`src/rtl/mem_ctrl_if.sv`:
```
// Bundles the fetch port, load/store port and byte-wide RAM bus of mem_ctrl.
// The slave modport is the controller's view; master is the CPU/RAM side.
interface mem_ctrl_if;
    logic        rdy_in;
    logic        if_req;
    logic [31:0] if_addr;
    logic        if_abort;
    logic [31:0] if_data;
    logic        if_done;
    logic        mem_req;
    logic        mem_we;
    logic [31:0] mem_addr;
    logic [2:0]  mem_len;
    logic [31:0] mem_wdata;
    logic [31:0] mem_rdata;
    logic        mem_done;
    logic        stall_req_if;
    logic        stall_req_mem;
    logic [7:0]  ram_din;
    logic [7:0]  ram_dout;
    logic [31:0] ram_a;
    logic        ram_wr;
    logic        io_buffer_full;

    modport slave (
        input  rdy_in, if_req, if_addr, if_abort,
        input  mem_req, mem_we, mem_addr, mem_len, mem_wdata,
        input  ram_din, io_buffer_full,
        output if_data, if_done, mem_rdata, mem_done,
        output stall_req_if, stall_req_mem,
        output ram_dout, ram_a, ram_wr
    );

    modport master (
        output rdy_in, if_req, if_addr, if_abort,
        output mem_req, mem_we, mem_addr, mem_len, mem_wdata,
        output ram_din, io_buffer_full,
        input  if_data, if_done, mem_rdata, mem_done,
        input  stall_req_if, stall_req_mem,
        input  ram_dout, ram_a, ram_wr
    );
endinterface

```
`src/rtl/mem_ctrl.sv`:
```
// Byte-serial memory controller arbitrating instruction fetch and load/store
// accesses onto a single byte-wide synchronous RAM port.
module mem_ctrl (
    input  logic         clk_in,
    input  logic         rst_in,
    mem_ctrl_if.slave    bus
);

    typedef enum logic [1:0] {IDLE, IF_READ, MEM_READ, MEM_WRITE} state_t;

    state_t      state_q, state_d;
    logic [2:0]  cnt_q, cnt_d;
    logic [2:0]  len_q, len_d;
    logic [31:0] base_q, base_d;
    logic [31:0] wdata_q, wdata_d;
    logic [31:0] rbuf_q, rbuf_d;
    logic [31:0] if_data_q, if_data_d;
    logic [31:0] mem_rdata_q, mem_rdata_d;
    logic        if_done_q, if_done_d;
    logic        mem_done_q, mem_done_d;
    logic        rdy_prev_q;
    logic [7:0]  din_hold_q;

    logic        is_read;
    logic        io_blocked;
    logic        issuing;
    logic        cap_en;
    logic [2:0]  cap_idx;
    logic [7:0]  byte_in;
    logic [31:0] merged;
    logic [2:0]  mem_len_eff;
    logic        mem_go;
    logic        if_go;
    logic [7:0]  wbyte;

    // The RAM keeps answering for the frozen address while rdy_in is low, so the
    // byte that belonged to the last active cycle is parked and replayed on resume.
    assign byte_in    = rdy_prev_q ? bus.ram_din : din_hold_q;

    assign is_read    = (state_q == IF_READ) || (state_q == MEM_READ);
    assign io_blocked = (base_q[17:16] == 2'b11) && bus.io_buffer_full;
    assign issuing    = (is_read && (cnt_q < len_q)) || (state_q == MEM_WRITE);
    assign cap_en     = is_read && bus.rdy_in && (cnt_q != 3'd0);
    assign cap_idx    = cnt_q - 3'd1;

    generate
        for (genvar gi = 0; gi < 4; gi++) begin : g_lane
            assign merged[8*gi +: 8] = (cap_en && (cap_idx == 3'(gi))) ? byte_in
                                                                        : rbuf_q[8*gi +: 8];
        end
    endgenerate

    always_comb begin
        case (bus.mem_len)
            3'd1:    mem_len_eff = 3'd1;
            3'd2:    mem_len_eff = 3'd2;
            default: mem_len_eff = 3'd4;
        endcase
    end

    always_comb begin
        case (cnt_q[1:0])
            2'd0:    wbyte = wdata_q[7:0];
            2'd1:    wbyte = wdata_q[15:8];
            2'd2:    wbyte = wdata_q[23:16];
            default: wbyte = wdata_q[31:24];
        endcase
    end

    // A requester whose done pulse is still visible is ignored to avoid re-acceptance.
    assign mem_go = bus.mem_req && !mem_done_q;
    assign if_go  = bus.if_req && !if_done_q && !bus.if_abort;

    always_comb begin
        state_d     = state_q;
        cnt_d       = cnt_q;
        len_d       = len_q;
        base_d      = base_q;
        wdata_d     = wdata_q;
        rbuf_d      = rbuf_q;
        if_data_d   = if_data_q;
        mem_rdata_d = mem_rdata_q;
        if_done_d   = if_done_q;
        mem_done_d  = mem_done_q;
        if (bus.rdy_in) begin
            if_done_d  = 1'b0;
            mem_done_d = 1'b0;
            rbuf_d     = merged;
            case (state_q)
                IDLE: begin
                    if (mem_go) begin
                        state_d = bus.mem_we ? MEM_WRITE : MEM_READ;
                        cnt_d   = 3'd0;
                        base_d  = bus.mem_addr;
                        len_d   = mem_len_eff;
                        wdata_d = bus.mem_wdata;
                        rbuf_d  = 32'd0;
                    end else if (if_go) begin
                        state_d = IF_READ;
                        cnt_d   = 3'd0;
                        base_d  = bus.if_addr;
                        len_d   = 3'd4;
                        rbuf_d  = 32'd0;
                    end
                end
                IF_READ, MEM_READ: begin
                    if ((state_q == IF_READ) && bus.if_abort) begin
                        state_d = IDLE;
                        cnt_d   = 3'd0;
                    end else if (cnt_q == len_q) begin
                        state_d = IDLE;
                        cnt_d   = 3'd0;
                        if (state_q == IF_READ) begin
                            if_data_d = merged;
                            if_done_d = 1'b1;
                        end else begin
                            mem_rdata_d = merged;
                            mem_done_d  = 1'b1;
                        end
                    end else begin
                        cnt_d = cnt_q + 3'd1;
                    end
                end
                MEM_WRITE: begin
                    if (!io_blocked) begin
                        if (cnt_q == len_q - 3'd1) begin
                            state_d    = IDLE;
                            cnt_d      = 3'd0;
                            mem_done_d = 1'b1;
                        end else begin
                            cnt_d = cnt_q + 3'd1;
                        end
                    end
                end
                default: state_d = IDLE;
            endcase
        end
    end

    always_ff @(posedge clk_in or posedge rst_in) begin
        if (rst_in) begin
            state_q     <= IDLE;
            cnt_q       <= 3'd0;
            len_q       <= 3'd0;
            base_q      <= 32'd0;
            wdata_q     <= 32'd0;
            rbuf_q      <= 32'd0;
            if_data_q   <= 32'd0;
            mem_rdata_q <= 32'd0;
            if_done_q   <= 1'b0;
            mem_done_q  <= 1'b0;
            rdy_prev_q  <= 1'b0;
            din_hold_q  <= 8'd0;
        end else begin
            state_q     <= state_d;
            cnt_q       <= cnt_d;
            len_q       <= len_d;
            base_q      <= base_d;
            wdata_q     <= wdata_d;
            rbuf_q      <= rbuf_d;
            if_data_q   <= if_data_d;
            mem_rdata_q <= mem_rdata_d;
            if_done_q   <= if_done_d;
            mem_done_q  <= mem_done_d;
            rdy_prev_q  <= bus.rdy_in;
            din_hold_q  <= byte_in;
        end
    end

    assign bus.ram_a         = issuing ? (base_q + {29'd0, cnt_q}) : 32'd0;
    assign bus.ram_wr        = (state_q == MEM_WRITE) && bus.rdy_in && !io_blocked;
    assign bus.ram_dout      = (state_q == MEM_WRITE) ? wbyte : 8'd0;
    assign bus.if_data       = if_data_q;
    assign bus.if_done       = if_done_q;
    assign bus.mem_rdata     = mem_rdata_q;
    assign bus.mem_done      = mem_done_q;
    assign bus.stall_req_if  = bus.if_req && !if_done_q;
    assign bus.stall_req_mem = bus.mem_req && !mem_done_q;

endmodule

```
`src/flat_wrapper.sv`:
```
// flat-port wrapper written by rule: the top's interface ports become plain ports
module mem_ctrl_flat 
  (clk_in, rst_in, bus_rdy_in, bus_if_req, bus_if_addr, bus_if_abort, bus_mem_req, bus_mem_we, bus_mem_addr, bus_mem_len, bus_mem_wdata, bus_ram_din, bus_io_buffer_full, bus_if_data, bus_if_done, bus_mem_rdata, bus_mem_done, bus_stall_req_if, bus_stall_req_mem, bus_ram_dout, bus_ram_a, bus_ram_wr);
  mem_ctrl_if bus_i ();
  input  logic clk_in;
  input  logic rst_in;
  input wire logic [$bits(bus_i.rdy_in)-1:0] bus_rdy_in;
  input wire logic [$bits(bus_i.if_req)-1:0] bus_if_req;
  input wire logic [$bits(bus_i.if_addr)-1:0] bus_if_addr;
  input wire logic [$bits(bus_i.if_abort)-1:0] bus_if_abort;
  input wire logic [$bits(bus_i.mem_req)-1:0] bus_mem_req;
  input wire logic [$bits(bus_i.mem_we)-1:0] bus_mem_we;
  input wire logic [$bits(bus_i.mem_addr)-1:0] bus_mem_addr;
  input wire logic [$bits(bus_i.mem_len)-1:0] bus_mem_len;
  input wire logic [$bits(bus_i.mem_wdata)-1:0] bus_mem_wdata;
  input wire logic [$bits(bus_i.ram_din)-1:0] bus_ram_din;
  input wire logic [$bits(bus_i.io_buffer_full)-1:0] bus_io_buffer_full;
  output wire logic [$bits(bus_i.if_data)-1:0] bus_if_data;
  output wire logic [$bits(bus_i.if_done)-1:0] bus_if_done;
  output wire logic [$bits(bus_i.mem_rdata)-1:0] bus_mem_rdata;
  output wire logic [$bits(bus_i.mem_done)-1:0] bus_mem_done;
  output wire logic [$bits(bus_i.stall_req_if)-1:0] bus_stall_req_if;
  output wire logic [$bits(bus_i.stall_req_mem)-1:0] bus_stall_req_mem;
  output wire logic [$bits(bus_i.ram_dout)-1:0] bus_ram_dout;
  output wire logic [$bits(bus_i.ram_a)-1:0] bus_ram_a;
  output wire logic [$bits(bus_i.ram_wr)-1:0] bus_ram_wr;
  assign bus_i.rdy_in = bus_rdy_in;
  assign bus_i.if_req = bus_if_req;
  assign bus_i.if_addr = bus_if_addr;
  assign bus_i.if_abort = bus_if_abort;
  assign bus_i.mem_req = bus_mem_req;
  assign bus_i.mem_we = bus_mem_we;
  assign bus_i.mem_addr = bus_mem_addr;
  assign bus_i.mem_len = bus_mem_len;
  assign bus_i.mem_wdata = bus_mem_wdata;
  assign bus_i.ram_din = bus_ram_din;
  assign bus_i.io_buffer_full = bus_io_buffer_full;
  assign bus_if_data = bus_i.if_data;
  assign bus_if_done = bus_i.if_done;
  assign bus_mem_rdata = bus_i.mem_rdata;
  assign bus_mem_done = bus_i.mem_done;
  assign bus_stall_req_if = bus_i.stall_req_if;
  assign bus_stall_req_mem = bus_i.stall_req_mem;
  assign bus_ram_dout = bus_i.ram_dout;
  assign bus_ram_a = bus_i.ram_a;
  assign bus_ram_wr = bus_i.ram_wr;
  mem_ctrl u_core (.clk_in(clk_in), .rst_in(rst_in), .bus(bus_i));
endmodule
```
`config.mk`:
```
export PLATFORM = asap7
export DESIGN_NAME = mem_ctrl_flat
export DESIGN_NICKNAME = d
export VERILOG_FILES = /design/src/rtl/mem_ctrl_if.sv /design/src/rtl/mem_ctrl.sv /design/src/flat_wrapper.sv
export SDC_FILE = /design/constraint.sdc
export NUM_CORES = 1
export LEC_CHECK = 0
export BUFFER_PORTS_ARGS = -buffer_cell BUFx2_ASAP7_75t_R
export CORE_MARGIN = 1.5
export CORE_UTILIZATION = 40
export CORNER = BC
export DETAILED_ROUTE_END_ITERATION = 10
export MAX_ROUTING_LAYER = M5
export PLACE_DENSITY = 0.68
export SLEW_MARGIN = 10
export SYNTH_ARGS = -nofsm -noshare
export SYNTH_HDL_FRONTEND = slang
export SYNTH_SLANG_ARGS = --single-unit
```
`constraint.sdc`:
```
# times in ps, capacitances in fF
create_clock -name clk_in -period 370 [get_ports clk_in]
set_input_delay 74 -clock clk_in [delete_from_list [all_inputs] [get_ports clk_in]]
set_output_delay 74 -clock clk_in [all_outputs]
set_load 5 [all_outputs]
```
==> results_dict.tcl, run 1 <==
set metrics [dict create \
    clkSlewWorstSetupHoldPaths_ps 16 \
    cp_data_required_time_ps 296 \
    hold_slack_ps 8.61 \
    synth_compound_gate_area_share 0.248 \
    setup.worst_path.end_class "output pin" \
    cts.hold.buffers_added 0 \
    placementRows 70 \
    fin_crit_sh 0.980 \
    ys_seq_area_frac 0.459 \
    place_worst_setup_slack_ps 48.7 \
    slew_viol_final 0 \
    die_x_um 22.2 \
    p_leak_uw 0.0961 \
    clock_latency_ps 67 \
    ys_types 37 \
    cp_data_arrival_time_ps 289 \
    report.final.setup_viol 0 \
    routed_wl_mm 3.71 \
    design_area_um2 182 \
    status "finished, final reports clean" \
    synthSimpleGateAreaFrac 0.200 \
    areaGrowthSynthToFinish_pct 23.4 \
    finClkSkew_ps 5.84 \
    syn-mean-instance-area_um2 0.140 \
    route.detailed.drc 0 \
    yosysTopAreaCellShare 0.459 \
    yosysMostFrequentCell "DFFASRHQNx1_ASAP7_75t_R" \
    fillers 1893 \
    layout_setup_ws_ps 7.45 \
    number_of_global_route_vias_before_repair 10400 \
    hp-class "primary input to async pin" \
    average_wire_per_cell_in_the_routed_design_um 2.29 \
    start_util 0.408 \
    detailedPlacementHpwl_mm 2.74 \
    final_cells 1618 \
    timing.critical_path.fanout_max 5 \
    synth.area.top_cells "DFFASRHQNx1_ASAP7_75t_R 46%, AND2x2_ASAP7_75t_R 6.3%, OA21x2_ASAP7_75t_R 5.9%" \
    cp_cell_sequence "OR4x1, BUFx3, OR2x2, OR4x2, OR3x1, AND3x1, BUFx3" \
    cellPowerDensity_mw_per_mm2 27000 \
    dominant_combinational_cell_family_by_area_after_synthesis "compound AO/OA/AOI/OAI gates" \
    worstSetupPathType "flip-flop to output pin" \
    synth-warning-count 1 \
    io_count 224 \
    final_net_count 1581 \
    netlist.top_cell.by_area "DFFASRHQNx1_ASAP7_75t_R" \
    grt_overflow 0 \
    hold_viol_final 0 \
    slowest_stage "DFFASRHQNx1_ASAP7_75t_R" \
    dieArea_um2 493 \
    yosys-top-cells-count "179 x DFFASRHQNx1_ASAP7_75t_R, 121 x INVx1_ASAP7_75t_R, 107 x AND2x2_ASAP7_75t_R" \
    number_of_antenna_violating_nets_in_the_routed_design 0 \
    dr.first_iter.drc_count 258 \
    xor_xnor_share_of_the_synthesized_area 0.0152 \
    timing.slew.headroom 0.470 \
    clkSinkCount 179 \
    area_share_of_fa_ha_maj_cells_after_synthesis 0.00227 \
    floorplan.die.height_um 22.2 \
    dp_cells 1549 \
    timing.critical_path.from_type "flip-flop" \
    worstMarginPinSlew_ps 170 \
    mappedNetlistArea_um2 148 \
    synth-seq-cells 179 \
    cpPeakStageDelay_ps 52 \
    gp_congestion 0.597 \
    drv_cap 0 \
    clock_tree.root_cell "BUFx4_ASAP7_75t_R" \
    detail_route.first_pass.iterations 4 \
    largest_buffer_count_on_any_clock_path 2 \
    grt_max_degree 77 \
    cts_inserted_buffers 17 \
    post_drt_via_cell_ratio 7.02 \
    route.vias.total 11400 \
    ys.flop_type "DFFASRHQNx1_ASAP7_75t_R" \
    async_reset_ff_frac 1.00 \
    clock_tree_from_tritoncts "done" \
    count_of_inserted_antenna_diode_cells 0 \
    cts-htree-levels 4 \
    grt_setup_unrepaired "true" \
    cells_after_synthesis 1053 \
    drive_above_1_share 0.393 \
    max_freq_ghz 2.76 \
    grt_pass1_wl_mm 5.65 \
    placed_area_um2 173 \
    global_route.usage.total 0.118 \
    worst_path_most_repeated_cell "BUFx3_ASAP7_75t_R" \
    post-route-min-period_ps 363 \
    max-vdd-ir-drop_mv 5.67 \
    io_buffers 223 \
    core-area_um2 362 \
]
[flip-flops by register name, indices dropped and copies added, names as in the netlist]
| signal | count |
|---|---|
| u_core.state_q | 2 |
| u_core.base_q | 32 |
| u_core.bus.if_data | 32 |
| u_core.rdy_prev_q | 1 |
| u_core.cnt_q | 3 |
| u_core.bus.mem_rdata | 32 |
| u_core.bus.mem_done | 1 |
| u_core.bus.if_done | 1 |
| u_core.wdata_q | 32 |
| u_core.len_q | 3 |
| u_core.din_hold_q | 8 |
| u_core.rbuf_q | 32 |
[area by class of cell]
type                            count  area (um2)  area share
Clock buffer                       17        3.37      0.0185
Clock inverter                     15        2.64      0.0145
Inverter                          121        5.34      0.0293
Multi-Input combinational cell    678        68.8       0.377
Sequential cell                   179        67.9       0.372
Tap cell                          140        4.08      0.0224
Tie cell                          179        7.83      0.0429
Timing Repair Buffer              289        22.4       0.123
[kinds of logic (layout without fill, tap and decap cells)]
| kind of cell | after synthesis | after routing |
|---|---|---|
| buf+inv | 196 | 442 |
| simple gates | 326 | 327 |
| flops | 179 | 179 |
| compound gates | 335 | 335 |
| other cells | 1 | 179 |
| xor+xnor | 14 | 14 |
| fa+ha+maj | 2 | 2 |
[cells in the final DEF (no fill, tap or decap), types with 2 or more instances in the layout]
master / netlist / routed
NOR3x1_ASAP7_75t_R: 4 / 4
INVx4_ASAP7_75t_R: 0 / 4
AOI22x1_ASAP7_75t_R: 2 / 2
OAI22x1_ASAP7_75t_R: 25 / 25
AND5x1_ASAP7_75t_R: 3 / 3
AND3x1_ASAP7_75t_R: 51 / 51
OR5x1_ASAP7_75t_R: 6 / 6
OA21x2_ASAP7_75t_R: 85 / 85
OAI21x1_ASAP7_75t_R: 20 / 20
AO21x1_ASAP7_75t_R: 99 / 99
AND4x1_ASAP7_75t_R: 3 / 3
AO221x1_ASAP7_75t_R: 3 / 3
CKINVDCx8_ASAP7_75t_R: 0 / 2
BUFx6f_ASAP7_75t_R: 3 / 4
CKINVDCx6p67_ASAP7_75t_R: 0 / 2
OR2x2_ASAP7_75t_R: 14 / 14
BUFx10_ASAP7_75t_R: 0 / 16
NAND2x1_ASAP7_75t_R: 77 / 77
XNOR2x2_ASAP7_75t_R: 10 / 10
AND2x2_ASAP7_75t_R: 107 / 107
INVx1_ASAP7_75t_R: 121 / 120
BUFx2_ASAP7_75t_R: 63 / 219
AO31x2_ASAP7_75t_R: 3 / 3
BUFx3_ASAP7_75t_R: 8 / 64
AOI21x1_ASAP7_75t_R: 58 / 58
INVx5_ASAP7_75t_R: 0 / 7
OR3x2_ASAP7_75t_R: 0 / 4
OR3x1_ASAP7_75t_R: 27 / 24
AO22x1_ASAP7_75t_R: 8 / 8
AOI211x1_ASAP7_75t_R: 3 / 3
OA211x2_ASAP7_75t_R: 27 / 27
DFFASRHQNx1_ASAP7_75t_R: 179 / 179
TIEHIx1_ASAP7_75t_R: 1 / 179
XOR2x2_ASAP7_75t_R: 4 / 4
OR4x1_ASAP7_75t_R: 20 / 19
NOR2x1_ASAP7_75t_R: 12 / 12
[layer usage]
| layer | GRT usage | up-vias | wire, um |
|---|---|---|---|
| M1 | - | 4187 | - |
| M3 | 0.183 | 779 | 1830 |
| M7 | - | - | 0 |
| M4 | 0.0308 | 136 | 375 |
| M5 | 0.0269 | 0 | 139 |
| M6 | - | 0 | 0 |
| M2 | 0.204 | 6250 | 1360 |
[power by group]
group | switching (uW) | leakage [uW] | internal [uW] | total (uW)
clock network | 324 | 0.00457 | 291 | 615
registers | 234 | 0.0212 | 1180 | 1420
logic | 1540 | 0.0703 | 1340 | 2880
total | 2100 | 0.0961 | 2810 | 4910
[worst paths after layout]
| check | cells past startpoint | slack (ps) | start | end |
|---|---|---|---|---|
| min in group clk_in | 2 | 21 | bus_mem_wdata[20] | u_core.wdata_q[20]$_DFFE_PP0P_ |
| min reg2reg | 1 | 37 | u_core.rbuf_q[30]$_DFFE_PP0P_ | u_core.rbuf_q[30]$_DFFE_PP0P_ |
| min | 2 | 9 | rst_in | u_core.bus.mem_rdata[4]$_DFFE_PP0P_ |
| max reg2reg | 9 | 65 | u_core.cnt_q[1]$_DFFE_PP0P_ | u_core.bus.if_data[9]$_DFFE_PP0P_ |
| max in group asynchronous | 3 | 278 | rst_in | u_core.rbuf_q[19]$_DFFE_PP0P_ |
| max | 7 | 7 | u_core.base_q[10]$_DFFE_PP0P_ | bus_ram_a[22] |
[metrics by stage]
| stage | util | TNS (ps) | power [uW] |
|---|---|---|---|
| 6_report | 0.503 | 0 | 4910 |
| 5_1_grt | 0.503 | -1.93 | 5080 |
| 4_1_cts | 0.497 | -0.560 | 4860 |
| 3_5_place_dp | 0.477 | 0 | 4210 |
| 3_3_place_gp | 0.477 | 0 | 4190 |
| 2_1_floorplan | - | 0 | 3690 |
[timing repair]
item | CTS | global route
setup endpoints to repair | 30 | 16
resized for setup | 5 | 9
pin swaps | 7 | 7
setup buffers | 11 | 25
cloned | 1 | 0
[critical path, delay by kind of cell, from the launching register on]
| kind | cells | cell delay (ps) |
|---|---|---|
| flops | 1 | 52 |
| simple gates | 5 | 132 |
| buf+inv | 2 | 34 |
No activity file was read; power rests on OpenSTA's default activity.
==> inputs of run 2 (changes only) <==
--- a/config.mk
+++ b/config.mk
@@ -5,13 +5,14 @@
 export SDC_FILE = /design/constraint.sdc
 export NUM_CORES = 1
 export LEC_CHECK = 0
+export ABC_AREA = 1
 export BUFFER_PORTS_ARGS = -buffer_cell BUFx2_ASAP7_75t_R
 export CORE_MARGIN = 1.5
 export CORE_UTILIZATION = 40
 export CORNER = BC
 export DETAILED_ROUTE_END_ITERATION = 10
 export MAX_ROUTING_LAYER = M5
-export PLACE_DENSITY = 0.68
+export PLACE_DENSITY = 0.67
 export SLEW_MARGIN = 10
 export SYNTH_ARGS = -nofsm -noshare
 export SYNTH_HDL_FRONTEND = slang
==> run 2 against run 1 <==
- critical endpoint is now bus_ram_a[23]
- hold slack improved by 14 ps
- die area is 5.8% higher
- clock skew decreased by 0.24 ps
- maximum frequency increased by 1.2%
- first-iteration DRC count decreased by 13%
- largest cell class unchanged
- largest power group unchanged
==> results_dict.tcl, run 2 <==
set metrics [dict create \
    areaGrowthSynthToFinish_pct 20.4 \
    detail_route.first_pass.iterations 4 \
    r2r_setup_slack_ps 76 \
    clock_tree.root_cell "BUFx4_ASAP7_75t_R" \
    worstSetupPathType "flip-flop to output pin" \
    average_wire_per_cell_in_the_routed_design_um 2.28 \
    report.final.setup_viol 0 \
    grt_overflow 0 \
    mappedNetlistArea_um2 158 \
    grt_max_degree 73 \
    synth.area.top_cells "DFFASRHQNx1_ASAP7_75t_R 43%, OAI21x1_ASAP7_75t_R 16%, NAND2x1_ASAP7_75t_R 6.9%" \
    dr.first_iter.drc_count 224 \
    yosysMostFrequentCell "OAI21x1_ASAP7_75t_R" \
    cp_data_arrival_time_ps 284 \
    clock_latency_ps 66 \
    largest_buffer_count_on_any_clock_path 2 \
    p_leak_uw 0.0923 \
    slowest_stage "DFFASRHQNx1_ASAP7_75t_R" \
    netlist.top_cell.by_area "DFFASRHQNx1_ASAP7_75t_R" \
    finClkSkew_ps 5.60 \
    route.vias.total 11600 \
    die_x_um 22.8 \
    number_of_antenna_violating_nets_in_the_routed_design 0 \
    detailedPlacementHpwl_mm 2.90 \
    placementRows 73 \
    cp_data_required_time_ps 296 \
    status "finished, final reports clean" \
    dieArea_um2 522 \
    hold_viol_final 0 \
    mostFrequentLayoutCells "222 x BUFx2_ASAP7_75t_R, 211 x OAI21x1_ASAP7_75t_R, 179 x DFFASRHQNx1_ASAP7_75t_R, 179 x TIEHIx1_ASAP7_75t_R, 149 x INVx1_ASAP7_75t_R" \
    synth-seq-cells 179 \
    async_reset_ff_frac 1.00 \
    timing.critical_path.fanout_max 12 \
    post-route-min-period_ps 358 \
    cellPowerDensity_mw_per_mm2 23200 \
    worstMarginPinSlew_ps 167 \
    clkSlewWorstSetupHoldPaths_ps 15 \
    ys.flop_type "DFFASRHQNx1_ASAP7_75t_R" \
    number_of_global_route_vias_before_repair 10700 \
    post_drt_via_cell_ratio 6.82 \
    design_area_um2 190 \
    io_buffers 223 \
    timing.hold.worst_endpoint "u_core.wdata_q[22]$_DFFE_PP0P_" \
    cells_after_synthesis 1151 \
    syn-mean-instance-area_um2 0.137 \
    worstHoldPathCells 2 \
    routed_wl_mm 3.88 \
    placed_area_um2 182 \
    cpPeakStageDelay_ps 48 \
    max_freq_ghz 2.79 \
    floorplan.die.height_um 22.8 \
    drive_above_1_share 0.287 \
    count_of_inserted_antenna_diode_cells 0 \
    most_common_library_cell_in_the_layout_ignoring_fill_and_taps "BUFx2_ASAP7_75t_R" \
    start_util 0.403 \
    core-area_um2 391 \
    global_route.usage.total 0.117 \
    clock_tree_from_tritoncts "done" \
    drv_cap 0 \
    grt_pass1_wl_mm 5.99 \
    route.detailed.drc 0 \
    max-vdd-ir-drop_mv 5.85 \
    cts_inserted_buffers 17 \
    timing.critical_path.from_type "flip-flop" \
    io_count 224 \
    timing.slew.headroom 0.477 \
    gp_congestion 0.629 \
    hp-class "primary input to flip-flop" \
    clkSinkCount 179 \
    worst_r2r_path_depth 6 \
    ys_seq_area_frac 0.431 \
    min_from "bus_mem_wdata[22]" \
    setup.worst_path.end_class "output pin" \
    cp_cell_sequence "BUFx6f, INVx3, NOR2x1, INVx1, NAND2x1, NOR2x1, OAI21x1, BUFx4f, OAI21x1, AOI21x1, BUFx2" \
    yosys-top-cells-count "211 x OAI21x1_ASAP7_75t_R, 179 x DFFASRHQNx1_ASAP7_75t_R, 152 x INVx1_ASAP7_75t_R" \
    yosysTopAreaCellShare 0.431 \
    slew_viol_final 0 \
    synth-warning-count 1 \
    grt_setup_unrepaired "true" \
    fin_crit_sh 0.968 \
    final_net_count 1654 \
    design_power_total_uw 4410 \
    crit-reg2reg-capture "u_core.base_q[10]$_DFFE_PP0P_" \
    cts-htree-levels 4 \
    worst_r2r_startpoint "u_core.state_q[1]$_DFFE_PP0P_" \
    ys_types 37 \
]
[run 2: timing repair]
item                       CTS  global route
hold buffers                 0             0
setup endpoints to repair   29            25
pin swaps                    3             4
gates cloned                 1             1
gates resized for setup      2             8
setup buffers               11             5
[run 2: kinds of logic (layout without fill, tap and decap cells)]
logic type / Yosys count / in the layout / synth area share
flip-flops: 179 / 179 / 0.431
XOR/XNOR: 8 / 8 / 0.00814
AND/OR/NAND/NOR: 359 / 359 / 0.213
AO/OA/AOI/OAI: 373 / 373 / 0.260
buffers and inverters: 229 / 451 / 0.0852
other: 1 / 179 / 0.000278
adder cells (fa/ha/maj): 2 / 2 / 0.00213
[run 2: stage by stage]
stage                      util  hold slack [ps]  std cells  setup slack (ps)  TNS, ps
after floorplan               -             39.5       1329              75.0        0
after global placement    0.465             43.9       1647              43.5        0
after detailed placement  0.465             44.0       1647              40.6        0
after CTS                 0.484             17.7       1691            0.0690        0
after global routing      0.486             17.5       1697             -1.97    -3.51
final                     0.486             22.4       1697              11.8        0
[run 2: metal layers]
metal,vias to the layer above,wire length [um],global-route usage
M1,4327,-,-
M2,6472,1460,0.203
M3,645,1850,0.175
M4,137,407,0.0328
M5,0,159,0.0288
M6,0,0,-
M7,-,0,-
[run 2: where the power goes]
group          internal, uW  switching [uW]
Sequential             1070             237
Clock                   309             313
Combinational           951            1530
Total                  2330            2080
[run 2: worst max-delay path by stage]
stage                     slack, ps  cells past startpoint            end                        start
after floorplan                  75                      7  bus_ram_a[11]  u_core.cnt_q[2]$_DFFE_PP0P_
after global placement           44                      8  bus_ram_a[25]  u_core.cnt_q[1]$_DFFE_PP0P_
after detailed placement         41                      8  bus_ram_a[25]  u_core.cnt_q[1]$_DFFE_PP0P_
after CTS                      0.07                     10  bus_ram_a[30]  u_core.cnt_q[0]$_DFFE_PP0P_
after global routing             -2                     11  bus_ram_a[23]  u_core.cnt_q[0]$_DFFE_PP0P_
final                            12                     11  bus_ram_a[23]  u_core.cnt_q[0]$_DFFE_PP0P_
[run 2: critical path: cells and delay by family (launching register included)]
kind / cells / cell delay, ps
DFF: 1 / 48
buffers and inverters: 5 / 85
and+or+nand+nor: 3 / 32
AOI/OAI and AO/OA: 3 / 48
[run 2: final cells by class]
type	instances	area, um2
Tap cell	146	4.26
Sequential cell	179	67.9
Timing Repair Buffer	259	20.0
Multi-Input combinational cell	742	76.3
Inverter	160	7.25
Tie cell	179	7.83
Clock buffer	19	3.72
Fill cell	2070	201
Clock inverter	13	2.43
==> inputs of run 3 (changes only) <==
--- a/config.mk
+++ b/config.mk
@@ -6,13 +6,13 @@
 export NUM_CORES = 1
 export LEC_CHECK = 0
 export ABC_AREA = 1
-export BUFFER_PORTS_ARGS = -buffer_cell BUFx2_ASAP7_75t_R
 export CORE_MARGIN = 1.5
 export CORE_UTILIZATION = 40
 export CORNER = BC
 export DETAILED_ROUTE_END_ITERATION = 10
+export DONT_BUFFER_PORTS = 1
 export MAX_ROUTING_LAYER = M5
-export PLACE_DENSITY = 0.67
+export PLACE_DENSITY = 0.62
 export SLEW_MARGIN = 10
 export SYNTH_ARGS = -nofsm -noshare
 export SYNTH_HDL_FRONTEND = slang
==> run 3 against run 2 <==
- clock power increased by 1%
- utilization fell by 4.6 points
- sequential power hardly changed
- maximum frequency decreased by 0.81%
- die area is the same
- hold slack worse by 11 ps
- final cell count down 14%
- global-route usage is 0.27 points lower
- first-iteration DRC count down 39%
- clock skew shrank 1.6 ps
- power decreased by 6.5%
- worst setup slack lost 2.9 ps
==> results_dict.tcl, run 3 (same netlist as run 2, synthesis figures left out) <==
set metrics [dict create \
    status "finished, final reports clean" \
    io_buffers 0 \
    final_cells 1465 \
    global_route.usage.total 0.114 \
    start_util 0.403 \
    grt_max_degree 91 \
    slowest_stage "DFFASRHQNx1_ASAP7_75t_R" \
    timing.critical_path.from_type "flip-flop" \
    route.vias.total 10700 \
    worst_path_most_repeated_cell "NOR2x1_ASAP7_75t_R" \
    crit_family "buffers and inverters" \
    most_common_library_cell_in_the_layout_ignoring_fill_and_taps "OAI21x1_ASAP7_75t_R" \
    detail_route.first_pass.iterations 4 \
    detailedPlacementHpwl_mm 2.80 \
    grt_setup_unrepaired "true" \
    worstMarginPinSlew_ps 256 \
    placementRows 73 \
    cpPeakStageDelay_ps 44 \
    hp-class "primary input to flip-flop" \
    clock_latency_ps 65 \
    layout_setup_ws_ps 8.93 \
    clkSlewWorstSetupHoldPaths_ps 14 \
    core-area_um2 391 \
    cellPowerDensity_mw_per_mm2 24000 \
    timing.critical_path.fanout_max 24 \
    drive_above_1_share 0.160 \
    timing.slew.headroom 0.201 \
    max_freq_ghz 2.77 \
    fin_crit_sh 0.976 \
    report.final.setup_viol 0 \
    post_drt_via_cell_ratio 7.27 \
    gp_congestion 0.653 \
    design_power_total_uw 4120 \
    cp_data_arrival_time_ps 287 \
    clock_tree.root_cell "BUFx4_ASAP7_75t_R" \
    routed_wl_mm 3.78 \
    final_net_count 1424 \
    average_wire_per_cell_in_the_routed_design_um 2.58 \
    die_x_um 22.8 \
    grt_overflow 0 \
    drv_cap 0 \
    cts-htree-levels 4 \
    io_count 224 \
    max-vdd-ir-drop_mv 5.25 \
    number_of_global_route_vias_before_repair 9594 \
    largest_buffer_count_on_any_clock_path 2 \
    clock_tree_from_tritoncts "done" \
    hold_viol_final 0 \
    path_buf_inv 4 \
    p_leak_uw 0.0805 \
    route.detailed.drc 0 \
    dieArea_um2 522 \
    cts.hold.buffers_added 0 \
    finish.utilization 0.439 \
    grt_pass1_wl_mm 5.72 \
    finClkSkew_ps 4.02 \
    number_of_antenna_violating_nets_in_the_routed_design 0 \
    slew_viol_final 0 \
    place_worst_setup_slack_ps 47.0 \
    dr.first_iter.drc_count 136 \
    clkSinkCount 179 \
    mostFrequentLayoutCells "211 x OAI21x1_ASAP7_75t_R, 179 x DFFASRHQNx1_ASAP7_75t_R, 179 x TIEHIx1_ASAP7_75t_R" \
    cp_data_required_time_ps 296 \
    hold_slack_ps 11.1 \
    floorplan.die.height_um 22.8 \
    worstSetupPathType "flip-flop to output pin" \
    dp_cells 1424 \
    setup.worst_path.end_class "output pin" \
    post-route-min-period_ps 361 \
    count_of_inserted_antenna_diode_cells 0 \
    cts_inserted_buffers 17 \
    areaGrowthSynthToFinish_pct 8.94 \
    cp_cell_sequence "BUFx3, INVx2, NOR2x1, INVx1, NAND2x1, NOR2x1, OAI21x1, BUFx6f, AND2x2, OA21x2" \
]
==> run 3: worst reg2reg max path: cells and delay by family (launching register included) <==
kind / cells / stage delay, ps
DFF: 1 / 64
buffers and inverters: 2 / 46
and+or+nand+nor: 3 / 125
AOI/OAI and AO/OA: 1 / 45
==> run 3: per-stage QoR <==
stage | instance area (um2) | TNS (ps)
2_1_floorplan | 165 | 0
3_3_place_gp | 165 | 0
3_5_place_dp | 165 | 0
4_1_cts | 171 | 0
5_1_grt | 172 | -6.23
6_report | 172 | 0
==> run 3: final timing paths <==
kind                                             endpoint  slack, ps  cells after the start                            from
hold / removal             u_core.wdata_q[15]$_DFFE_PP0P_         11                      1               bus_mem_wdata[15]
max in group asynchronous   u_core.state_q[0]$_DFFE_PP0P_        218                      2                          rst_in
setup / recovery                            bus_ram_a[12]          9                     10     u_core.cnt_q[0]$_DFFE_PP0P_
setup reg to reg             u_core.base_q[1]$_DFFE_PP0P_         73                      6   u_core.state_q[1]$_DFFE_PP0P_
min in group asynchronous  u_core.wdata_q[13]$_DFFE_PP0P_         14                      1                          rst_in
hold reg to reg            u_core.bus.if_done$_DFFE_PP0P_         42                      1  u_core.bus.if_done$_DFFE_PP0P_
==> run 3: power breakdown <==
part	internal (uW)	switching, uW	total, uW
logic	738	1450	2190
clock network	341	287	628
registers	1070	235	1310
==> run 3: repair_timing <==
action,in CTS,in global routing
endpoints found under the setup margin,29,22
gates resized for setup,1,0
pin swaps,1,3
setup buffers,9,2
gates cloned,0,0
==> run 3: area by class of cell <==
type / count / area, um2
Clock buffer: 22 / 4.32
Clock inverter: 8 / 0.977
Fill cell: 2000 / 219
Inverter: 160 / 7.22
Multi-Input combinational cell: 742 / 76.3
Sequential cell: 179 / 67.9
Tap cell: 146 / 4.26
Tie cell: 179 / 7.83
Timing Repair Buffer: 29 / 2.89
==> run 3: routing by layer <==
layer / track usage / routed length [um] / vias to the layer above
M4: 0.0427 / 430 / 149
M3: 0.161 / 1710 / 614
M1: - / - / 3865
M5: 0.0344 / 211 / 0
M7: - / 0 / -
M6: - / 0 / 0
M2: 0.195 / 1430 / 6022
